--- src/rtl/uart_pkg.sv ---
// Shared definitions for the UART RX pack controller: state encoding,
// FIFO read-phase code and default buffer placement.
package uart_pkg;

    typedef enum logic [1:0] {
        ST_IDLE    = 2'd0,
        ST_COLLECT = 2'd1,
        ST_WRITE   = 2'd2,
        ST_FULL    = 2'd3
    } uart_state_e;

    localparam logic [1:0]  UART_RD_PHASE = 2'b10;
    localparam logic [31:0] UART_BUF_BASE = 32'h0000_0400;

    function automatic logic [31:0] buf_word_addr(input logic [31:0] base,
                                                  input logic [8:0]  ptr);
        return base + {21'd0, ptr, 2'b00};
    endfunction

endpackage

--- src/rtl/uart_byte_packer.sv ---
// Little-endian byte-to-word packer: each push lands in the next lane and
// sets its byte enable; clear empties the word after it has been written.
module uart_byte_packer
    import uart_pkg::*;
(
    input  logic        clk,
    input  logic        reset,
    input  logic        push,
    input  logic [7:0]  byte_in,
    input  logic        clear,
    output logic [31:0] word,
    output logic [3:0]  be,
    output logic [2:0]  byte_cnt
);

    logic [31:0] word_q, word_d;
    logic [3:0]  be_q, be_d;
    logic [2:0]  cnt_q, cnt_d;

    always_comb begin
        word_d = word_q;
        be_d   = be_q;
        cnt_d  = cnt_q;
        if (clear) begin
            word_d = '0;
            be_d   = '0;
            cnt_d  = '0;
        end else if (push && !cnt_q[2]) begin
            word_d[{cnt_q[1:0], 3'b000} +: 8] = byte_in;
            be_d[cnt_q[1:0]]                  = 1'b1;
            cnt_d                             = cnt_q + 3'd1;
        end
    end

    always_ff @(posedge clk) begin
        if (!reset) begin
            word_q <= '0;
            be_q   <= '0;
            cnt_q  <= '0;
        end else begin
            word_q <= word_d;
            be_q   <= be_d;
            cnt_q  <= cnt_d;
        end
    end

    assign word     = word_q;
    assign be       = be_q;
    assign byte_cnt = cnt_q;

endmodule

--- src/rtl/uart_rx_pack_ctrl.sv ---
// Drains the UART RX FIFO, packs bytes into 32-bit words and writes them to a
// linear buffer in data memory over a req/gnt port; irq pulses when it fills.
//
// state   | meaning
// IDLE    | nothing buffered, waiting for FIFO data
// COLLECT | popping bytes into the packer on read phases
// WRITE   | word presented on mem port, waiting for grant
// FULL    | buffer full, waiting for buf_ack
module uart_rx_pack_ctrl
    import uart_pkg::*;
#(
    parameter logic [31:0] BUF_BASE  = UART_BUF_BASE,
    parameter int          BUF_WORDS = 16,
    parameter int          TIMEOUT   = 64
) (
    input  logic        clk,
    input  logic        reset,
    input  logic        enable,
    input  logic        buf_ack,
    input  logic [1:0]  data_clk,
    input  logic        fifo_empty,
    input  logic [31:0] fifo_rd_data,
    output logic        fifo_rd_en,
    output logic        mem_req,
    input  logic        mem_gnt,
    output logic [31:0] mem_addr,
    output logic [31:0] mem_wdata,
    output logic [3:0]  mem_be,
    output logic [7:0]  word_ptr,
    output logic        buf_full,
    output logic        irq
);

    localparam int             TW       = (TIMEOUT > 1) ? $clog2(TIMEOUT) : 1;
    localparam logic [TW-1:0]  TMO_LAST = TW'(TIMEOUT - 1);
    localparam logic [8:0]     WORDS_W  = 9'(BUF_WORDS);

    uart_state_e    state_q, state_d;
    logic [TW-1:0]  timer_q, timer_d;
    // One bit wider than word_ptr so a 256-word buffer can still reach "full".
    logic [8:0]     wptr_q, wptr_d;
    logic           mem_req_q, mem_req_d;
    logic [31:0]    mem_addr_q, mem_addr_d;
    logic           buf_full_q, buf_full_d;
    logic           irq_q, irq_d;
    logic [2:0]     byte_cnt;
    logic           grant;

    assign fifo_rd_en = reset && (state_q == ST_COLLECT) && enable && !fifo_empty
                        && (data_clk == UART_RD_PHASE);
    assign grant      = (state_q == ST_WRITE) && mem_gnt;

    uart_byte_packer u_packer (
        .clk      (clk),
        .reset    (reset),
        .push     (fifo_rd_en),
        .byte_in  (fifo_rd_data[7:0]),
        .clear    (grant),
        .word     (mem_wdata),
        .be       (mem_be),
        .byte_cnt (byte_cnt)
    );

    always_comb begin
        state_d = state_q;
        timer_d = '0;
        wptr_d  = wptr_q;
        case (state_q)
            ST_IDLE: begin
                if (buf_ack) wptr_d = '0;
                if (enable && !fifo_empty) state_d = ST_COLLECT;
            end
            ST_COLLECT: begin
                if (buf_ack) wptr_d = '0;
                if (fifo_rd_en) begin
                    if (byte_cnt == 3'd3) state_d = ST_WRITE;
                end else if (byte_cnt != 3'd0) begin
                    if (!enable || timer_q == TMO_LAST) state_d = ST_WRITE;
                    else if (timer_q != '1)             timer_d = timer_q + TW'(1);
                    else                                timer_d = timer_q;
                end else if (fifo_empty || !enable) begin
                    state_d = ST_IDLE;
                end
            end
            ST_WRITE: begin
                if (mem_gnt) begin
                    wptr_d = wptr_q + 9'd1;
                    if (wptr_d == WORDS_W)          state_d = ST_FULL;
                    else if (enable && !fifo_empty) state_d = ST_COLLECT;
                    else                            state_d = ST_IDLE;
                end
            end
            ST_FULL: begin
                if (buf_ack) begin
                    wptr_d  = '0;
                    state_d = ST_IDLE;
                end
            end
            default: state_d = ST_IDLE;
        endcase

        mem_req_d  = (state_d == ST_WRITE);
        mem_addr_d = (state_d == ST_WRITE) ? buf_word_addr(BUF_BASE, wptr_d) : '0;
        buf_full_d = (state_d == ST_FULL);
        irq_d      = (state_d == ST_FULL) && (state_q != ST_FULL);
    end

    always_ff @(posedge clk) begin
        if (!reset) begin
            state_q    <= ST_IDLE;
            timer_q    <= '0;
            wptr_q     <= '0;
            mem_req_q  <= 1'b0;
            mem_addr_q <= '0;
            buf_full_q <= 1'b0;
            irq_q      <= 1'b0;
        end else begin
            state_q    <= state_d;
            timer_q    <= timer_d;
            wptr_q     <= wptr_d;
            mem_req_q  <= mem_req_d;
            mem_addr_q <= mem_addr_d;
            buf_full_q <= buf_full_d;
            irq_q      <= irq_d;
        end
    end

    assign mem_req  = mem_req_q;
    assign mem_addr = mem_addr_q;
    assign word_ptr = wptr_q[7:0];
    assign buf_full = buf_full_q;
    assign irq      = irq_q;

endmodule

--- config.mk ---
export PLATFORM = ihp-sg13g2
export DESIGN_NAME = uart_rx_pack_ctrl
export DESIGN_NICKNAME = d
export VERILOG_FILES = /design/src/rtl/uart_pkg.sv /design/src/rtl/uart_byte_packer.sv /design/src/rtl/uart_rx_pack_ctrl.sv
export SDC_FILE = /design/constraint.sdc
export NUM_CORES = 1
export LEC_CHECK = 0
export CORE_MARGIN = 35
export CORE_UTILIZATION = 60
export CTS_CLUSTER_SIZE = 4
export DETAILED_ROUTE_END_ITERATION = 8
export DONT_BUFFER_PORTS = 1
export HOLD_SLACK_MARGIN = 0.12
export PLACE_DENSITY = 0.8
export SLEW_MARGIN = 20
export SYNTH_ARGS = -nofsm -noshare
export SYNTH_HDL_FRONTEND = slang
export SYNTH_SLANG_ARGS = --single-unit
--- constraint.sdc ---
create_clock -name clk -period 3.2 [get_ports clk]
set_input_delay 0 -clock clk [delete_from_list [all_inputs] [get_ports clk]]
set_output_delay 0 -clock clk [all_outputs]
set_load 0.05 [all_outputs]
Word-level counts from Yosys, hierarchy flattened
Index checks and enable logic that the tools add are counted.

Mux-type cells: 17. Reduce and logical (&&, ||, !) cells: 20. $add $sub $neg: 5. Order comparisons: 2. Bitwise logic cells: 4. Shift-type cells: 2. Equal/unequal tests: 11.

Operators by type and width (count): bitwise mux 32 bit (1); variable shift 8 x 7 -> 32 bit (first input constant) (1); variable part select 8 x 7 -> 32 bit (1); two-way mux 2 bit (9); two-way mux 9 bit (2); case mux 9 bit (2 select lines) (1); adder 11 x 11 -> 12 bit (first input constant) (1); equality test 2 bit (second input constant) (5); adder 9 x 1 -> 9 bit (second input constant) (1); equality test 9 x 5 -> 1 bit (second input constant) (1); logical AND 1 bit (9); case mux 2 bit (4 select lines) (1); negation 5 -> 7 bit (1); adder 6 x 1 -> 6 bit (second input constant) (1); equality test 6 bit (second input constant) (1); != test 6 bit (second input constant) (1); OR reduction 5 bit (1); bitwise OR 4 bit (1); adder 3 x 1 -> 3 bit (second input constant) (1); equality test 3 x 2 -> 1 bit (second input constant) (1); zero test 1 bit (3); < comparator 2 x 3 -> 1 bit (second input constant) (1); inverter 1 bit (3); nonzero test 3 bit (1); 10 further kinds (12).

Flip-flop bits (word level): 91. Logic and storage cells: 71.

Depth between registers and ports, before layout
Gate-level depths: netlist (run 1).

Word-level depth: 9. Gate-level depth with buffers: 7.

By module
A second synthesis (run 1) with hierarchy kept.

Cells, all modules: 320. Area total of the unflattened synthesis: 5971.2 µm².

Modules (own cells, without submodules): uart_byte_packer (area an instance 3149.8 µm², cells each 144, sequential area each 1910.6 µm², instances 1); uart_rx_pack_ctrl (area an instance 2821.4 µm², cells each 176, sequential area each 1469.7 µm², instances 1).

Worst setup path after synthesis (run 1)
OpenSTA, ideal clock, no wires.

Path type: flip-flop to flip-flop. Start: register state_q[0]. End: register u_packer.word_q[16], in the netlist u_packer.word[16]. Buffers on the path: 1. Library setup time: 0.124 ns. Data arrival time: 1.258 ns. Setup slack: 1.818 ns. Cell stages (with the launch flop): 7. Period minus slack after synthesis: 1.382 ns. Cells stage by stage: dfrbpq_1 nand3b_1 nor3_2 nand3_1 buf_4 mux2_1 nor2b_1.

Longest elaborated chain between the ends: 6. Elaborated cells on any way between the ends: 9. Those cells by class: eq/ne (2); reduce/logical (7).

RTL lines: start, declared (line uart_rx_pack_ctrl.sv:38) `uart_state_e state_q, state_d;`; start signal, assigned (line uart_rx_pack_ctrl.sv:118) `state_q <= state_d;`; equality test 2 x 1 -> 1 bit (line uart_rx_pack_ctrl.sv:49) `assign fifo_rd_en = reset && (state_q == ST_COLLECT) && enable && !fifo_empty`; logical AND 1 bit (3 in series) (line uart_rx_pack_ctrl.sv:49); logical AND 1 bit (line uart_rx_pack_ctrl.sv:50) `&& (data_clk == UART_RD_PHASE);`; named net fifo_rd_en (line uart_rx_pack_ctrl.sv:23) `output logic fifo_rd_en,`; logical AND 1 bit (line uart_byte_packer.sv:28) `end else if (push && !cnt_q[2]) begin`; end signal, assigned (line uart_byte_packer.sv:41) `word_q <= word_d;`; end, declared (line uart_byte_packer.sv:16) `logic [31:0] word_q, word_d;`.

The timed path passes the listed nets, and every way through them passes these cells. A chain may end at the register's enable or synchronous reset.

Worst setup path after layout (run 1)
Start: register state_q[0]. End: register u_packer.word_q[20], in the netlist u_packer.word[20].

Same word-level chain as after synthesis.

==> results of run 1 <==
==> power groups by stage <==
| stage | registers, uW | logic [uW] | clock network (uW) |
|---|---|---|---|
| global route | 1170 | 77.9 | 665 |
| CTS | 1170 | 66.1 | 632 |
| floorplan | 1180 | 51.2 | 0 |
| finish | 1170 | 70.7 | 622 |
| detailed placement | 1180 | 48.4 | 0 |
| global placement | 1180 | 48.1 | 0 |
==> timing repair <==
| action | in CTS | in global routing |
|---|---|---|
| endpoints found under the setup margin | 0 | 0 |
| hold buffers | 18 | 0 |
| endpoints found under the hold margin | 63 | 0 |
| gates resized for setup | 0 | 0 |
==> state kept, by name (all words and copies together) (netlist names) <==
register,cells
mem_req,1
buf_full,1
irq,1
u_packer.be,4
state_q,2
u_packer.word,32
wptr_q,9
timer_q,6
u_packer.byte_cnt,3
mem_addr,10
==> logic make-up (layout without fill, tap and decap cells) <==
| logic type | Yosys count | after routing | synth area share [%] |
|---|---|---|---|
| simple gates | 135 | 135 | 19.8 |
| other cells | 2 | 91 | 0.250 |
| mux | 24 | 24 | 7.51 |
| buf+inv | 56 | 72 | 7.01 |
| compound gates | 33 | 33 | 5.41 |
| flops | 69 | 69 | 58.3 |
| xor+xnor | 7 | 7 | 1.75 |
==> worst register-to-register path, stage by stage, from the launching register on <==
cell	delay, ns
dfrbpq_1	0.24
nand3b_1	0.22
nor3_2	0.46
nand3_1	0.26
buf_1	0.25
mux2_1	0.19
nor2b_1	0.10
==> area by class of cell <==
| class | count | area (um2) | area share [%] |
|---|---|---|---|
| sequential | 69 | 3380 | 48.6 |
| multi-input combinational | 199 | 2000 | 28.8 |
| tie | 91 | 660 | 9.50 |
| clock buffer | 17 | 392 | 5.64 |
| timing repair buffer | 31 | 388 | 5.59 |
| inverter | 13 | 70.8 | 1.02 |
| clock inverter | 11 | 59.9 | 0.861 |
==> layout by cell type, fill, tap and decap left out <==
cell type       n
or3_1           2
dlygate4sd3_1  18
buf_4           1
nor4_2          1
tiehi          69
o21ai_1         3
nor2b_1        30
buf_8          16
nor3_2          1
a21oi_1        26
xnor2_1         5
xor2_1          2
nor4_1          2
nand2_1        52
inv_1          24
nand3b_1        2
and3_1          2
tielo          22
or4_1           1
a22oi_1         1
nand4_1         3
a21o_1          2
buf_1          13
mux2_1         24
nand3_1         6
nor3_1          5
nor2_1         21
and2_1          3
a221oi_1        1
nand2b_1        4
dfrbpq_1       69
==> stage by stage <==
stage | instances | total power, uW | hold WS (ns)
3_5_place_dp | 383 | 1230 | 0.0975
2_1_floorplan | 415 | 1230 | 0.0905
6_report | 431 | 1860 | 0.155
5_1_grt | 431 | 1910 | 0.190
4_1_cts | 429 | 1870 | 0.153
3_3_place_gp | 383 | 1230 | 0.0974
==> path summary, 6_finish.rpt <==
check / from / to / slack, ns / cells after the start
hold / removal: data_clk[0] / u_packer.word[0] / 0.16 / 5
setup / recovery: state_q[0] / u_packer.word[20] / 1.35 / 6
hold reg to reg: timer_q[0] / timer_q[0] / 0.32 / 1
setup reg to reg: state_q[0] / u_packer.word[20] / 1.35 / 6
==> metal layers <==
layer	GRT usage [%]	vias up	part of all wire, %
Metal4	0	0	2.0
Metal1	-	1203	-
Metal2	14.8	946	56
Metal3	8.67	42	42
Metal5	0	-	0
==> results.cfg, run 1 <==
[outcome]
status = finished, violations left
failed_checks = fanout limit

[yosys]
synth_cells = 326
yosysTopAreaCellShare_pct = 58.3
netlist_top_cells_count = 69 x dfrbpq_1, 52 x nand2_1, 39 x buf_1
synthFlopType = dfrbpq_1
synth_seq_area_share_pct = 58.3
ys_types = 30
netlist_area_um2 = 5800
synth.area.top_cells = dfrbpq_1 58%, mux2_1 7.5%, nand2_1 6.5%
yosysTopAreaCell = dfrbpq_1
ys_ff_latch = 69
synth.avg_cell_area_um2 = 17.8
yosysMostFrequentCell = dfrbpq_1
synth_warnings = 1

[detailed_routing]
dr_wl_metal3_um = 4960
initialDrtViolationCount = 115
vias = 2191
drc = 0
viasPerCell = 5.08
drt_first_pass_iters = 4
antenna_left = 0
metal2_length_um = 6510
routed_wl_um = 11700
wl_metal4_um = 232
wire_per_inst_um = 27.2

[finish]
finish.utilization_pct = 75.1
fin_nets = 462
post-route-cell-area_um2 = 6950
num_antenna_cells = 0
syn_to_final_growth_pct = 19.8
fillers = 401
drive_gt1_share_pct = 4.41

[power_and_ir_drop]
share_seq_of_total_power_pct = 62.8
power.switching_uw = 290
comb_power_share_pct = 3.8
vdd_ir_drop_max_mv = 2.35
p_clk_share_pct = 33.4
p_int_uw = 1570
netSwitchingFraction_pct = 15.6
cellLeakagePower_uw = 0.183
power_density_nw_per_um2 = 268

[sta]
fin_crit_ns = 1.85
post-route-period-util_pct = 57.8
max_freq_mhz = 541
fin_tns_setup_ns = 0
setup_ws_ns = 1.35
finalHoldViolCount = 0
tightest_slew_ns = 0.499
drv_fanout = 1
grt_setup_unrepaired = no
setup-violations-final = 0
slew_headroom_pct = 80.1
finClkSkew_ns = 0.00434
slew_viol_final = 0

[setup_path]
crit_chain = nand3b_1 -> nor3_2 -> nand3_1 -> buf_1 -> mux2_1 -> nor2b_1
crit_fanout = 8
max_stage_delay_ns = 0.46
cp-end-kind = register
crit_path_top_delay_cell = nor3_2
crit_path_start_kind = register
cp.required_ns = 3.40
critical_path.n_buffers_inverters = 1
crit_family = simple AND/OR/NAND/NOR gates
path_class = register to register
crit_arrival_ns = 2.05

[grt]
antenna_found_initial = 0
grt_pass1_vias = 2258
grt_max_degree = 17
grt.total_usage_pct = 5.71
grt_pass1_wl_um = 17500
overflow = 0

[floorplanning]
rows = 25
start_util_pct = 62.7
core_um2 = 9250
taps = 0
pin_count = 120
chipHeight_um = 168
die_x_um = 168
die-area_um2 = 28300

[clock_network]
clk_path_buf_depth = 2
cts_setup_buffers = 0
root_buffer = buf_4
cts_sinks = 69
numCtsBuffers = 17
cts.htree.levels = 4
cts_tree = done
clk_latency_ns = 0.33
clkTransAtPathRegs_ns = 0.03

[placement]
dpl.hpwl_um = 9430
dp_worst_setup_slack_ns = 1.36
place.gp.congestion = 0.533
placed_cell_area_um2 = 6190
port-buffer-count = 0

[job]
max_cap_viol_count = 0

[hold_path]
hold_path.class = primary input to register
Power figures use the tool's default switching activity.
==> inputs of run 2 (changes only) <==
--- a/config.mk
+++ b/config.mk
@@ -6,12 +6,12 @@
 export NUM_CORES = 1
 export LEC_CHECK = 0
 export CORE_MARGIN = 35
-export CORE_UTILIZATION = 60
+export CORE_UTILIZATION = 55
 export CTS_CLUSTER_SIZE = 4
 export DETAILED_ROUTE_END_ITERATION = 8
 export DONT_BUFFER_PORTS = 1
 export HOLD_SLACK_MARGIN = 0.12
-export PLACE_DENSITY = 0.8
+export PLACE_DENSITY = 0.77
 export SLEW_MARGIN = 20
 export SYNTH_ARGS = -nofsm -noshare
 export SYNTH_HDL_FRONTEND = slang
==> constraint.sdc (replaced) <==
create_clock -name clk -period 1.6 [get_ports clk]
set_input_delay 0 -clock clk [delete_from_list [all_inputs] [get_ports clk]]
set_output_delay 0 -clock clk [all_outputs]
set_load 0.05 [all_outputs]
==> results.cfg, run 2 (same netlist as run 1, synthesis figures left out) <==
[power_and_ir_drop]
p_clk_share_pct = 33.4
power_density_nw_per_um2 = 524
comb_power_share_pct = 3.8
vdd_ir_drop_max_mv = 5.84
cellLeakagePower_uw = 0.222
share_seq_of_total_power_pct = 62.8
power.switching_uw = 578
netSwitchingFraction_pct = 15.5
p_int_uw = 3140

[grt]
antenna_found_initial = 0
grt_max_degree = 17
grt_util_metal3_pct = 8.67
grt_pass1_vias = 2275
grt_pass1_wl_um = 17500
grt_use_metal4_pct = 0
overflow = 0
use_metal2_pct = 14.4
top_usage_layer = Metal2
grt.total_usage_pct = 5.60

[sta]
fin_crit_ns = 1.53
fin_tns_setup_ns = 0
setup-violations-final = 0
max_freq_mhz = 655
grt_setup_unrepaired = no
hold_slack_ns = 0.145
drv_fanout = 1
finalHoldViolCount = 0
finClkSkew_ns = 0.00381
tightest_slew_ns = 0.305
slew_viol_final = 0
slew_headroom_pct = 87.8
post-route-period-util_pct = 95.5

[hold_path]
hold_path_end = state_q[1]
hold_path.class = primary input to register
holdPathStages = 5
hold_start = fifo_empty

[clock_network]
clk_path_buf_depth = 2
clkTransAtPathRegs_ns = 0.03
numCtsBuffers = 17
cts_tree = done
clk_latency_ns = 0.33
cts.htree.levels = 4
cts_sinks = 69
root_buffer = buf_4
cts_setup_buffers = 0

[finish]
num_antenna_cells = 0
largest_reg_flops = 32
drive_gt1_share_pct = 5.15
syn_to_final_growth_pct = 22.5
layout_common_cells = 69 x dfrbpq_1, 69 x tiehi, 52 x nand2_1
fin_nets = 478

[setup_path]
cp-end-kind = register
crit_fanout = 7
reg2reg_depth = 7
cp.required_ns = 1.80
timing.reg2reg.setup_slack_ns = 0.07
crit_path_start_kind = register
crit_arrival_ns = 1.73
regToRegEndpoint = buf_full
r2r-start = state_q[0]
path_class = register to register

[floorplanning]
pin_count = 120
taps = 0
chipHeight_um = 173
die_x_um = 173
core_um2 = 10000
start_util_pct = 57.7
die-area_um2 = 29800
rows = 26

[detailed_routing]
antenna_left = 0
drc = 0
drt_first_pass_iters = 4
vias = 2257
wire_per_inst_um = 27.1
initialDrtViolationCount = 124
routed_wl_um = 12100
viasPerCell = 5.05

[placement]
dpl.hpwl_um = 9610
port-buffer-count = 0
place.gp.congestion = 0.522

[outcome]
failed_checks = fanout limit
status = finished, violations left

[job]
max_cap_viol_count = 0
==> run 2: worst max-delay path by stage <==
| stage | depth (start not counted) | startpoint | slack (ns) | endpoint |
|---|---|---|---|---|
| finish | 7 | state_q[0] | 0.07 | buf_full |
| global route | 7 | state_q[0] | 0.02 | buf_full |
| CTS | 9 | data_clk[0] | 0.02 | buf_full |
| detailed placement | 6 | state_q[0] | 0.18 | u_packer.word[9] |
| global placement | 6 | state_q[1] | 0.26 | u_packer.word[9] |
| floorplan | 6 | state_q[0] | 0.22 | u_packer.word[16] |
==> run 2: layout make-up <==
type / instances / area (um2)
Clock inverter: 11 / 59.9
Inverter: 13 / 70.8
Timing Repair Buffer: 47 / 521
Multi-Input combinational cell: 199 / 2020
Sequential cell: 69 / 3380
Fill cell: 452 / 2940
Tie cell: 91 / 660
Clock buffer: 17 / 392
==> run 2: power groups by stage <==
stage / clock network [uW] / logic, uW / registers (uW)
final: 1240 / 143 / 2340
after global routing: 1340 / 157 / 2340
after CTS: 1270 / 134 / 2340
after detailed placement: 0 / 97.6 / 2360
after global placement: 0 / 96.8 / 2360
after floorplan: 0 / 102 / 2360
==> run 2: critical path, stage by stage (launching register included) <==
cell and delay, ns:
dfrbpq_1 0.24, nand3b_1 0.25, nor3_2 0.14, buf_1 0.14, a21o_1 0.09, a21oi_1 0.06, dlygate4sd3_1 0.42, nor2_1 0.06
==> run 2: metrics by stage <==
stage                     power, uW  util, %  std cells  cell area, um2  setup WS (ns)
after CTS                      3740     70.4        445            7070         0.0158
after global routing           3830     70.7        447            7110         0.0155
final                          3720     70.7        447            7110         0.0724
after detailed placement       2460     62.8        398            6310          0.180
after floorplan                2460        -        415            6450          0.218
after global placement         2460     62.8        398            6310          0.259
==> run 2: per-layer routing <==
metal	wire length (um)	share of wire, %
Metal5	0	0
Metal3	5230	43
Metal2	6760	56
Metal4	115	0.95
==> run 2: timing repair <==
action,4_1_cts,5_1_grt
endpoints found under the hold margin,62,0
endpoints found under the setup margin,0,6
hold buffers,19,0
gates resized for setup,0,3
==> inputs of run 3 (changes only) <==
--- a/config.mk
+++ b/config.mk
@@ -5,13 +5,14 @@
 export SDC_FILE = /design/constraint.sdc
 export NUM_CORES = 1
 export LEC_CHECK = 0
+export ABC_AREA = 1
 export CORE_MARGIN = 35
 export CORE_UTILIZATION = 55
 export CTS_CLUSTER_SIZE = 4
 export DETAILED_ROUTE_END_ITERATION = 8
 export DONT_BUFFER_PORTS = 1
 export HOLD_SLACK_MARGIN = 0.12
-export PLACE_DENSITY = 0.77
+export PLACE_DENSITY_LB_ADDON = 0.05
 export SLEW_MARGIN = 20
 export SYNTH_ARGS = -nofsm -noshare
 export SYNTH_HDL_FRONTEND = slang
==> results.cfg, run 3 <==
[outcome]
status = finished, violations left
failed_checks = fanout limit

[setup_path]
max_stage_delay_ns = 0.36
crit_family = simple AND/OR/NAND/NOR gates
r2r-start = wptr_q[1]
crit_path_top_delay_cell = dlygate4sd3_1
cp-end-kind = register
cp.required_ns = 1.81
path_class = register to register
crit_chain = nand2_1 -> nor2_2 -> buf_1 -> nand4_1 -> nand2_1 -> nand2_1 -> nor2b_1 -> and2_1 -> dlygate4sd3_1
crit_path_start_kind = register
crit_top_cell = nand2_1
critical_path.n_buffers_inverters = 2
crit_fanout = 4
crit_start = wptr_q[1]
crit_arrival_ns = 1.65

[sta]
setup-violations-final = 0
grt_setup_unrepaired = no
fin_tns_setup_ns = 0
slew_viol_final = 0
slew_headroom_pct = 88.2
finalHoldViolCount = 0
post-route-period-util_pct = 89.7
drv_fanout = 1
tightest_slew_ns = 0.296
fin_crit_ns = 1.44
finClkSkew_ns = 0.00509
max_freq_mhz = 696
setup_ws_ns = 0.164

[finish]
syn_to_final_growth_pct = 22.4
num_antenna_cells = 0
fin_nets = 508
largest_reg_flops = 32
post-route-cell-area_um2 = 7010
drive_gt1_share_pct = 9.22
layout_common_cells = 69 x dfrbpq_1, 69 x tiehi, 52 x inv_1
finish.utilization_pct = 70.1

[grt]
overflow = 0
grt_max_degree = 17
grt.total_usage_pct = 5.58
antenna_found_initial = 0
grt_pass1_vias = 2395
grt_pass1_wl_um = 17400

[detailed_routing]
initialDrtViolationCount = 106
drt_first_pass_iters = 4
routed_wl_um = 12000
viasPerCell = 5.04
antenna_left = 0
drc = 0
wire_per_inst_um = 25.2
vias = 2406

[clock_network]
cts.htree.levels = 4
cts_tree = done
clk_latency_ns = 0.33
numCtsBuffers = 17
root_buffer = buf_4
ctsResizeCount = 0
clk_path_buf_depth = 2
cts_sinks = 69
clkTransAtPathRegs_ns = 0.03

[placement]
port-buffer-count = 0
placed_cell_area_um2 = 6260
place.gp.congestion = 0.524
dpl.hpwl_um = 9730
dp_worst_setup_slack_ns = 0.179

[floorplanning]
die_x_um = 172
core_um2 = 10000
taps = 0
rows = 26
die-area_um2 = 29600
pin_count = 120
chipHeight_um = 172
start_util_pct = 57.3

[power_and_ir_drop]
cellLeakagePower_uw = 0.222
finalPower_uw = 3730
power_density_nw_per_um2 = 532
vdd_ir_drop_max_mv = 5.12

[yosys]
yosysTopAreaCellShare_pct = 59.0
synth.avg_cell_area_um2 = 16.4
ys_ff_latch = 69
netlist_top_cells_count = 69 x dfrbpq_1, 45 x a21oi_1, 41 x inv_1
yosysTopAreaCell = dfrbpq_1
synth_warnings = 1
synth.area.top_cells = dfrbpq_1 59%, a21oi_1 7.1%, o21ai_1 6.0%
synth_cells = 349
yosysMostFrequentCell = dfrbpq_1
synthFlopType = dfrbpq_1
netlist_area_um2 = 5730
ys_types = 26
synth_seq_area_share_pct = 59.0

[hold_path]
hold_start = fifo_rd_data[3]
hold_path.class = primary input to register

[job]
max_cap_viol_count = 0
==> run 3: changes by cell type in the layout (fill, tap and decap cells not counted), moves of 6 or more <==
cell	delta
a21oi_1	+19
inv_1	+28
mux2_1	-24
nand2_1	-24
nor2_1	+7
nor2_2	+6
nor2b_1	-23
nor2b_2	+10
o21ai_1	+35
==> run 3: report_power, final <==
| group | switching [uW] | internal [uW] |
|---|---|---|
| clock | 480 | 773 |
| combinational | 110 | 30.2 |
| sequential | 2.58 | 2330 |
==> run 3: cells by family after synthesis <==
group	count (synthesis)	share of synthesized area (%)
DFF	69	59.0
buffers and inverters	82	10.1
and+or+nand+nor	111	17.0
xor gates and xnor gates	1	0.253
AOI/OAI and AO/OA	84	13.4
other	2	0.253
==> run 3: repair_timing <==
action                                  CTS  global route
endpoints found under the hold margin    68             0
hold buffers                             17             0
endpoints found under the setup margin    0             8
setup buffers                             0             3
==> run 3: worst register-to-register path, stage by stage (launching register included) <==
cell           delay [ns]
dfrbpq_1             0.19
nand2_1              0.12
nor2_2               0.11
buf_1                0.10
nand4_1              0.10
nand2_1              0.07
nand2_1              0.07
nor2b_1              0.10
and2_1               0.10
dlygate4sd3_1        0.36
==> run 3: final cells by class <==
class	instances	area (um2)
Sequential cell	69	3380
Inverter	44	245
Fill cell	480	2990
Multi-Input combinational cell	196	1760
Tie cell	91	660
Clock buffer	17	392
Clock inverter	11	59.9
Timing Repair Buffer	49	519
==> run 3: routing by layer <==
layer   up-vias  wire length [um]  track usage (%)
Metal5        -                 0                0
Metal4        0               164                0
Metal3       37              5210             8.85
Metal2     1060              6630             14.0
Metal1     1309                 -                -
==> run 3: through the flow <==
stage	hold WS, ns	std cells
detailed placement	0.103	429
global route	0.223	477
global placement	0.100	429
finish	0.231	477
floorplan	0.0913	438
CTS	0.226	474
==> run 3: path summary, 6_finish.rpt <==
kind,slack (ns),end,cells after the start
setup reg to reg,0.16,irq,9
hold reg to reg,0.29,timer_q[0],1
setup / recovery,0.16,irq,9
hold / removal,0.23,u_packer.word[3],3
